`config.mk`:
```
export PLATFORM = asap7
export DESIGN_NAME = dmem_arbiter_flat
export DESIGN_NICKNAME = d
export VERILOG_FILES = /design/src/rtl/dmem_arbiter_pkg.sv /design/src/rtl/dmem_arbiter_if.sv /design/src/rtl/dmem_rsp_tag_pipe.sv /design/src/rtl/dmem_arbiter.sv /design/src/flat_wrapper.sv
export SDC_FILE = /design/constraint.sdc
export NUM_CORES = 1
export LEC_CHECK = 0
export ABC_AREA = 1
export BUFFER_PORTS_ARGS = -buffer_cell BUFx2_ASAP7_75t_R
export CAP_MARGIN = 25
export CORE_ASPECT_RATIO = 1.2
export CORE_MARGIN = 1.5
export CORE_UTILIZATION = 34
export CORNER = BC
export CTS_BUF_LIST = BUFx8_ASAP7_75t_R
export DETAILED_ROUTE_END_ITERATION = 7
export GPL_TIMING_DRIVEN = 0
export PLACE_DENSITY_LB_ADDON = 0.12
export SLEW_MARGIN = 0
export SYNTH_ARGS = -nofsm -noshare
export SYNTH_HDL_FRONTEND = slang
export SYNTH_SLANG_ARGS = --single-unit
```
`constraint.sdc`:
```
# times in ps, capacitances in fF
create_clock -name clk -period 180 [get_ports clk]
set_input_delay 18 -clock clk [delete_from_list [all_inputs] [get_ports clk]]
set_output_delay 18 -clock clk [all_outputs]
set_load 5 [all_outputs]
```
`src/rtl/dmem_arbiter_pkg.sv`:
```
`default_nettype none
// ============================================================================
// Module   : dmem_arbiter_pkg
// Purpose  : Shared types and constants for the data-memory arbiter slice:
//            bus widths, owner tag, request bundle, FSM state encodings and
//            a saturating counter helper.
// Revision : 1.0  initial release
// ============================================================================
package dmem_arbiter_pkg;

    localparam int XLEN = 32;
    localparam int ALEN = 32;

    typedef enum logic {
        OWN_CPU = 1'b0,
        OWN_DMA = 1'b1
    } dmem_owner_e;

    typedef struct packed {
        logic [ALEN-1:0] addr;
        logic [XLEN-1:0] wdata;
        logic            we;
        logic [3:0]      be;
        logic [2:0]      funct3;
    } dmem_req_t;

    // One entry of the read-response tag pipe
    typedef struct packed {
        logic        valid;
        dmem_owner_e owner;
    } rsp_tag_t;

    // Arbiter FSM encoding
    localparam logic [0:0] S_NORMAL = 1'b0;
    localparam logic [0:0] S_FORCE  = 1'b1;

    function automatic logic [7:0] sat_inc(input logic [7:0] v);
        return (v == 8'hFF) ? v : v + 8'd1;
    endfunction

endpackage
`default_nettype wire

```
`src/rtl/dmem_arbiter_if.sv`:
```
`default_nettype none
// ============================================================================
// Module   : dmem_arbiter_if
// Purpose  : Bundles the CPU port (c_*), DMA port (d_*) and memory port
//            (mem_*) of the data-memory arbiter.
//            slave  : arbiter view (requests/mem_rdata in, grants/mem out)
//            master : environment view (the mirror image)
// Revision : 1.0  initial release
// ============================================================================
interface dmem_arbiter_if;
    import dmem_arbiter_pkg::*;

    logic            c_req;
    logic [ALEN-1:0] c_addr;
    logic [XLEN-1:0] c_wdata;
    logic            c_we;
    logic [3:0]      c_be;
    logic [2:0]      c_funct3;
    logic            c_stall;
    logic            c_rvalid;

    logic            d_req;
    logic [ALEN-1:0] d_addr;
    logic [XLEN-1:0] d_wdata;
    logic            d_we;
    logic [3:0]      d_be;
    logic [2:0]      d_funct3;
    logic            d_gnt;
    logic            d_rvalid;

    logic [ALEN-1:0] mem_addr;
    logic [XLEN-1:0] mem_wdata;
    logic            mem_we;
    logic [3:0]      mem_be;
    logic [2:0]      mem_funct3;
    logic [XLEN-1:0] mem_rdata;
    logic [XLEN-1:0] rdata;

    modport slave (
        input  c_req, c_addr, c_wdata, c_we, c_be, c_funct3,
        input  d_req, d_addr, d_wdata, d_we, d_be, d_funct3,
        input  mem_rdata,
        output c_stall, c_rvalid, d_gnt, d_rvalid,
        output mem_addr, mem_wdata, mem_we, mem_be, mem_funct3, rdata
    );

    modport master (
        output c_req, c_addr, c_wdata, c_we, c_be, c_funct3,
        output d_req, d_addr, d_wdata, d_we, d_be, d_funct3,
        output mem_rdata,
        input  c_stall, c_rvalid, d_gnt, d_rvalid,
        input  mem_addr, mem_wdata, mem_we, mem_be, mem_funct3, rdata
    );

endinterface
`default_nettype wire

```
`src/rtl/dmem_rsp_tag_pipe.sv`:
```
`default_nettype none
// ============================================================================
// Module   : dmem_rsp_tag_pipe
// Purpose  : RD_LAT-deep shift register of {valid, owner} tags that follows
//            each memory read so its data can be routed back to the issuer.
// Ports    : clk, rst_n (async active-low clear)
//            push : tag entering stage 0 on every clock
//            head : tag leaving the last stage (aligned with mem_rdata)
// Revision : 1.0  initial release
// ============================================================================
module dmem_rsp_tag_pipe
    import dmem_arbiter_pkg::*;
#(
    parameter int RD_LAT = 1
) (
    input  logic     clk,
    input  logic     rst_n,
    input  rsp_tag_t push,
    output rsp_tag_t head
);

    rsp_tag_t stage_q [RD_LAT];
    rsp_tag_t stage_d [RD_LAT];

    always_comb begin
        stage_d[0] = push;
        for (int i = 1; i < RD_LAT; i++) begin
            stage_d[i] = stage_q[i-1];
        end
    end

    for (genvar g = 0; g < RD_LAT; g++) begin : g_stage
        always_ff @(posedge clk or negedge rst_n) begin
            if (!rst_n) begin
                stage_q[g] <= '0;
            end else begin
                stage_q[g] <= stage_d[g];
            end
        end
    end

    assign head = stage_q[RD_LAT-1];

endmodule
`default_nettype wire

```
`src/rtl/dmem_arbiter.sv`:
```
`default_nettype none
// ============================================================================
// Module   : dmem_arbiter
// Purpose  : Shares one data-memory port between the CPU MEM stage (port C,
//            fixed priority) and a DMA/debug master (port D). After
//            STARVE_LIMIT consecutive denied D cycles, D is forced through
//            for one cycle and the CPU stalls. Read responses are steered to
//            their issuer by an owner-tag pipe RD_LAT stages deep.
// Ports    : clk, rst_n (async active-low)
//            bus : dmem_arbiter_if.slave (c_*, d_*, mem_*, rdata)
// Revision : 1.0  initial release
// ============================================================================
module dmem_arbiter
    import dmem_arbiter_pkg::*;
#(
    parameter int STARVE_LIMIT = 8,   // 1..255
    parameter int RD_LAT       = 1    // 1..4
) (
    input  logic         clk,
    input  logic         rst_n,
    dmem_arbiter_if.slave bus
);

    localparam logic [7:0] LIMIT_M1 = 8'(STARVE_LIMIT - 1);

    logic [0:0] state_q, state_d;
    logic [7:0] starve_q, starve_d;

    dmem_req_t c_fld, d_fld, sel;
    logic      force_grant;
    logic      c_gnt, d_gnt;
    rsp_tag_t  push_tag, head_tag;

    always_comb begin
        c_fld = '{addr: bus.c_addr, wdata: bus.c_wdata, we: bus.c_we,
                  be: bus.c_be, funct3: bus.c_funct3};
        d_fld = '{addr: bus.d_addr, wdata: bus.d_wdata, we: bus.d_we,
                  be: bus.d_be, funct3: bus.d_funct3};

        // A forced cycle only overrides C if D is still asking; otherwise
        // C keeps its normal priority.
        force_grant = (state_q == S_FORCE) && bus.d_req;
        c_gnt       = bus.c_req && !force_grant;
        d_gnt       = bus.d_req && (force_grant || !bus.c_req);

        // With no grant the C fields still drive the bus; mem_we masks it.
        sel = d_gnt ? d_fld : c_fld;

        push_tag.valid = (c_gnt || d_gnt) && !sel.we;
        push_tag.owner = d_gnt ? OWN_DMA : OWN_CPU;

        starve_d = (bus.d_req && !d_gnt) ? sat_inc(starve_q) : 8'd0;

        // S_FORCE lasts exactly one cycle whatever happens in it.
        state_d = S_NORMAL;
        if ((state_q == S_NORMAL) && bus.d_req && !d_gnt && (starve_q == LIMIT_M1)) begin
            state_d = S_FORCE;
        end
    end

    always_ff @(posedge clk or negedge rst_n) begin
        if (!rst_n) begin
            state_q  <= S_NORMAL;
            starve_q <= 8'd0;
        end else begin
            state_q  <= state_d;
            starve_q <= starve_d;
        end
    end

    dmem_rsp_tag_pipe #(
        .RD_LAT (RD_LAT)
    ) u_tag_pipe (
        .clk   (clk),
        .rst_n (rst_n),
        .push  (push_tag),
        .head  (head_tag)
    );

    // Handshake outputs are forced quiet while reset is held, even though
    // the request inputs may still be active.
    assign bus.c_stall    = rst_n && bus.c_req && !c_gnt;
    assign bus.d_gnt      = rst_n && d_gnt;
    assign bus.mem_we     = rst_n && sel.we && (c_gnt || d_gnt);
    assign bus.mem_addr   = sel.addr;
    assign bus.mem_wdata  = sel.wdata;
    assign bus.mem_be     = sel.be;
    assign bus.mem_funct3 = sel.funct3;

    assign bus.c_rvalid   = head_tag.valid && (head_tag.owner == OWN_CPU);
    assign bus.d_rvalid   = head_tag.valid && (head_tag.owner == OWN_DMA);
    assign bus.rdata      = bus.mem_rdata;

endmodule
`default_nettype wire

```
`src/flat_wrapper.sv`:
```
// flat-port wrapper written by rule: the top's interface ports become plain ports
module dmem_arbiter_flat import dmem_arbiter_pkg::*;
#(
    parameter int STARVE_LIMIT = 8,            
    parameter int RD_LAT       = 1           
)
  (clk, rst_n, bus_c_req, bus_c_addr, bus_c_wdata, bus_c_we, bus_c_be, bus_c_funct3, bus_d_req, bus_d_addr, bus_d_wdata, bus_d_we, bus_d_be, bus_d_funct3, bus_mem_rdata, bus_c_stall, bus_c_rvalid, bus_d_gnt, bus_d_rvalid, bus_mem_addr, bus_mem_wdata, bus_mem_we, bus_mem_be, bus_mem_funct3, bus_rdata);
  dmem_arbiter_if bus_i ();
  input  logic clk;
  input  logic rst_n;
  input wire logic [$bits(bus_i.c_req)-1:0] bus_c_req;
  input wire logic [$bits(bus_i.c_addr)-1:0] bus_c_addr;
  input wire logic [$bits(bus_i.c_wdata)-1:0] bus_c_wdata;
  input wire logic [$bits(bus_i.c_we)-1:0] bus_c_we;
  input wire logic [$bits(bus_i.c_be)-1:0] bus_c_be;
  input wire logic [$bits(bus_i.c_funct3)-1:0] bus_c_funct3;
  input wire logic [$bits(bus_i.d_req)-1:0] bus_d_req;
  input wire logic [$bits(bus_i.d_addr)-1:0] bus_d_addr;
  input wire logic [$bits(bus_i.d_wdata)-1:0] bus_d_wdata;
  input wire logic [$bits(bus_i.d_we)-1:0] bus_d_we;
  input wire logic [$bits(bus_i.d_be)-1:0] bus_d_be;
  input wire logic [$bits(bus_i.d_funct3)-1:0] bus_d_funct3;
  input wire logic [$bits(bus_i.mem_rdata)-1:0] bus_mem_rdata;
  output wire logic [$bits(bus_i.c_stall)-1:0] bus_c_stall;
  output wire logic [$bits(bus_i.c_rvalid)-1:0] bus_c_rvalid;
  output wire logic [$bits(bus_i.d_gnt)-1:0] bus_d_gnt;
  output wire logic [$bits(bus_i.d_rvalid)-1:0] bus_d_rvalid;
  output wire logic [$bits(bus_i.mem_addr)-1:0] bus_mem_addr;
  output wire logic [$bits(bus_i.mem_wdata)-1:0] bus_mem_wdata;
  output wire logic [$bits(bus_i.mem_we)-1:0] bus_mem_we;
  output wire logic [$bits(bus_i.mem_be)-1:0] bus_mem_be;
  output wire logic [$bits(bus_i.mem_funct3)-1:0] bus_mem_funct3;
  output wire logic [$bits(bus_i.rdata)-1:0] bus_rdata;
  assign bus_i.c_req = bus_c_req;
  assign bus_i.c_addr = bus_c_addr;
  assign bus_i.c_wdata = bus_c_wdata;
  assign bus_i.c_we = bus_c_we;
  assign bus_i.c_be = bus_c_be;
  assign bus_i.c_funct3 = bus_c_funct3;
  assign bus_i.d_req = bus_d_req;
  assign bus_i.d_addr = bus_d_addr;
  assign bus_i.d_wdata = bus_d_wdata;
  assign bus_i.d_we = bus_d_we;
  assign bus_i.d_be = bus_d_be;
  assign bus_i.d_funct3 = bus_d_funct3;
  assign bus_i.mem_rdata = bus_mem_rdata;
  assign bus_c_stall = bus_i.c_stall;
  assign bus_c_rvalid = bus_i.c_rvalid;
  assign bus_d_gnt = bus_i.d_gnt;
  assign bus_d_rvalid = bus_i.d_rvalid;
  assign bus_mem_addr = bus_i.mem_addr;
  assign bus_mem_wdata = bus_i.mem_wdata;
  assign bus_mem_we = bus_i.mem_we;
  assign bus_mem_be = bus_i.mem_be;
  assign bus_mem_funct3 = bus_i.mem_funct3;
  assign bus_rdata = bus_i.rdata;
  dmem_arbiter #(.STARVE_LIMIT(STARVE_LIMIT), .RD_LAT(RD_LAT)) u_core (.clk(clk), .rst_n(rst_n), .bus(bus_i));
endmodule
```
==> flow_metrics.env <==
export IMPL_drc_errors=0
export IMPL_grt_pass1_wl_mm=1.89
export IMPL_crit_path_end_kind="primary output"
export IMPL_pwr_share_clk_pct=17.4
export IMPL_drive_gt1_share_pct=89.3
export IMPL_synth_compound_area_share_pct=32.1
export IMPL_switchingPower_mw=0.251
export IMPL_synthAdderAreaFrac_pct=0
export IMPL_setup_viol=73
export IMPL_cts_tree="done"
export IMPL_switching_share_pct=39.4
export IMPL_area_delta_synth_final_pct=89.8
export IMPL_ys_ff_latch=11
export IMPL_synth_comb_area_leader="simple AND/OR/NAND/NOR gates"
export IMPL_worst_pin_slew_ps=47.2
export IMPL_p_int_mw=0.386
export IMPL_grt_max_degree=15
export IMPL_first_global_vias=3365
export IMPL_final_antenna_net_count=0
export IMPL_dp_hpwl_mm=1.20
export IMPL_p_comb_share_pct=73.3
export IMPL_r2r_end="u_core.starve_q[5]$_DFFE_PN0P_"
export IMPL_final_core_util_pct=67.2
export IMPL_ios=288
export IMPL_postSynthAreaPerCell_um2=0.108
export IMPL_cts_root_buf="BUFx8"
export IMPL_die_width_um=11.2
export IMPL_cp_arrival_ps=185
export IMPL_vias=3379
export IMPL_max_clock_path_buffers=2
export IMPL_clkLatencyLatePin_ps=32
export IMPL_r2r_setup_slack_ps=24
export IMPL_slowest_delay_ps=42
export IMPL_violations="setup timing"
export IMPL_leakagePower_nw=33.7
export IMPL_dieArea_um2=142
export IMPL_rsz0062_at_grt="true"
export IMPL_hold_viol=0
export IMPL_max_vdd_ir_drop_v=0.00314
export IMPL_crit_end="bus_mem_addr[19]"
export IMPL_status="finished with violations"
export IMPL_setup_tns_ps=-1509
export IMPL_drt_iter0_drc=76
export IMPL_rows=35
export IMPL_gp_congestion=0.551
export IMPL_htree_levels=1
export IMPL_worstRegToRegCells=5
export IMPL_port_buffers=255
export IMPL_pwr_share_seq_pct=9.3
export IMPL_cap_violations=0
export IMPL_cts_sinks=11
export IMPL_netlist_area_um2=27.1
export IMPL_r2r_start="u_core.starve_q[0]$_DFFE_PN0P_"
export IMPL_final_common_cell="BUFx2"
export IMPL_nets=704
export IMPL_final_min_clock_period_ps=203
export IMPL_path_clk_slew_ps=9
export IMPL_n_antenna_cell=0
export IMPL_yosysSeqAreaShare_pct=15.4
export IMPL_cp_start_kind="register"
export IMPL_dr_pass1_iters=3
export IMPL_ys_warn_count=1
export IMPL_startpoint="u_core.state_q$_DFF_PN0_"
export IMPL_initial_core_util_pct=35.4
export IMPL_drt_wl_total_mm=1.33
export IMPL_avgRoutedWirePerCell_um=2.24
export IMPL_power_density_nw_per_um2=12400
export IMPL_fp_coreArea_um2=76.5
export IMPL_synth_simple_area_share_pct=32.1
export IMPL_die_y_um=12.8
export IMPL_path_class="register to primary output"
export IMPL_cts_made_buffers=3
export IMPL_required_ps=162
export IMPL_drv_slew=0
export IMPL_fin_crit_sh_pct=113
export IMPL_syn_inst=252
export IMPL_vias_per_cell=5.70
export IMPL_slowest_stage="DFFASRHQNx1"
export IMPL_layout_setup_ws_ps=-22.5
export IMPL_fmax_ghz=4.94
export IMPL_cp_common_cell="AO21x2"
export IMPL_hold_path_class="primary input to async pin"
export IMPL_crit_path_cell_trace="AO21x2 -> BUFx12f -> BUFx6f -> AND2x2 -> AO21x2 -> BUFx4f"
export IMPL_grt_usage_pct=10.6
export IMPL_critPathMaxFanout=10
export IMPL_skew_ps=0.933
export IMPL_slew_headroom_pct=85.3
export IMPL_layout_common_cells="BUFx2, AND2x2, AO21x2"
export IMPL_grt_overflow=0
export IMPL_ys_types=26
export IMPL_synth_xor_area_share_pct=2.96
==> layer usage <==
| metal | routed length (um) | global-route usage [%] |
|---|---|---|
| M7 | 0 | 0 |
| M6 | 0 | 0 |
| M5 | 208 | 8.40 |
| M4 | 165 | 4.78 |
| M3 | 553 | 20.4 |
| M2 | 403 | 18.7 |
==> cells in the mapped netlist (all sizes together) <==
cell type   n  area [um2]
OA21        3       0.306
NOR2        7       0.729
OAI21       8       0.933
NOR3        1       0.160
XNOR2       1       0.160
AND4        3       0.321
AO21       72        7.33
AND3        1      0.0875
BUF        47        4.14
AND2       74        6.59
DFFASRHQN  11        4.17
NAND2       4       0.350
TIEHI       1      0.0437
AOI21       1       0.117
XOR2        4       0.642
NAND3       2       0.452
INV        12       0.569
==> sequential cells by signal (all words and copies together), names as in the netlist <==
name                    cells
u_core.u_tag_pipe.head      2
u_core.starve_q             8
u_core.state_q              1
==> worst min-delay path by stage <==
stage	start	endpoint	slack, ps
after floorplan	rst_n	u_core.starve_q[0]$_DFFE_PN0P_	1
after global placement	rst_n	u_core.starve_q[0]$_DFFE_PN0P_	23
after detailed placement	rst_n	u_core.starve_q[0]$_DFFE_PN0P_	23
after CTS	rst_n	u_core.starve_q[0]$_DFFE_PN0P_	0.9
after global routing	rst_n	u_core.starve_q[0]$_DFFE_PN0P_	2
final	rst_n	u_core.starve_q[0]$_DFFE_PN0P_	0.7
==> worst max-delay path: cells and delay by family, from the launching register on <==
family	cells	cell delay [ps]
simple gates	1	15
compound gates	2	43
flops	1	42
buf+inv	3	48
==> per-stage QoR <==
step / hold slack (ps) / instances / setup slack [ps] / power [mW] / instance area [um2]
2_1_floorplan: 1.10 / 262 / 20.3 / 0.329 / 27.5
3_3_place_gp: 22.6 / 587 / 1.47 / 0.488 / 48.2
3_5_place_dp: 22.7 / 587 / 1.25 / 0.490 / 48.2
4_1_cts: 0.867 / 593 / -21.6 / 0.641 / 51.4
5_1_grt: 1.69 / 593 / -27.0 / 0.656 / 51.4
6_report: 0.743 / 593 / -22.5 / 0.637 / 51.4
==> layout make-up <==
type                            count  area [um2]
Buffer                             47        4.14
Clock buffer                        3       0.525
Clock inverter                      1      0.0437
Fill cell                         440        25.1
Inverter                           12       0.569
Multi-Input combinational cell    181        18.2
Sequential cell                    11        4.17
Tap cell                           70        2.04
Tie cell                           11       0.481
Timing Repair Buffer              257        21.3
==> power groups by stage <==
stage / Clock (mW) / Combinational [mW] / Sequential (mW)
3_3_place_gp: 0 / 0.428 / 0.0602
3_5_place_dp: 0 / 0.430 / 0.0603
4_1_cts: 0.111 / 0.470 / 0.0593
2_1_floorplan: 0 / 0.269 / 0.0601
6_report: 0.111 / 0.467 / 0.0593
5_1_grt: 0.115 / 0.482 / 0.0594
==> logic make-up (layout without fill, tap and decap cells) <==
logic type      count (synthesis)  in the layout
other cells                     1             11
simple gates                   92             92
flops                          11             11
compound gates                 84             84
xor+xnor                        5              5
buf+inv                        59            320
==> what timing repair did <==
item / in CTS / in global routing
resized for setup: 123 / 0
setup endpoints to repair: 73 / 73
hold buffers: 1 / 0
endpoints found under the hold margin: 11 / 0
setup buffers: 1 / 0
pin swaps: 1 / 0
No activity file was read; power rests on OpenSTA's default activity.
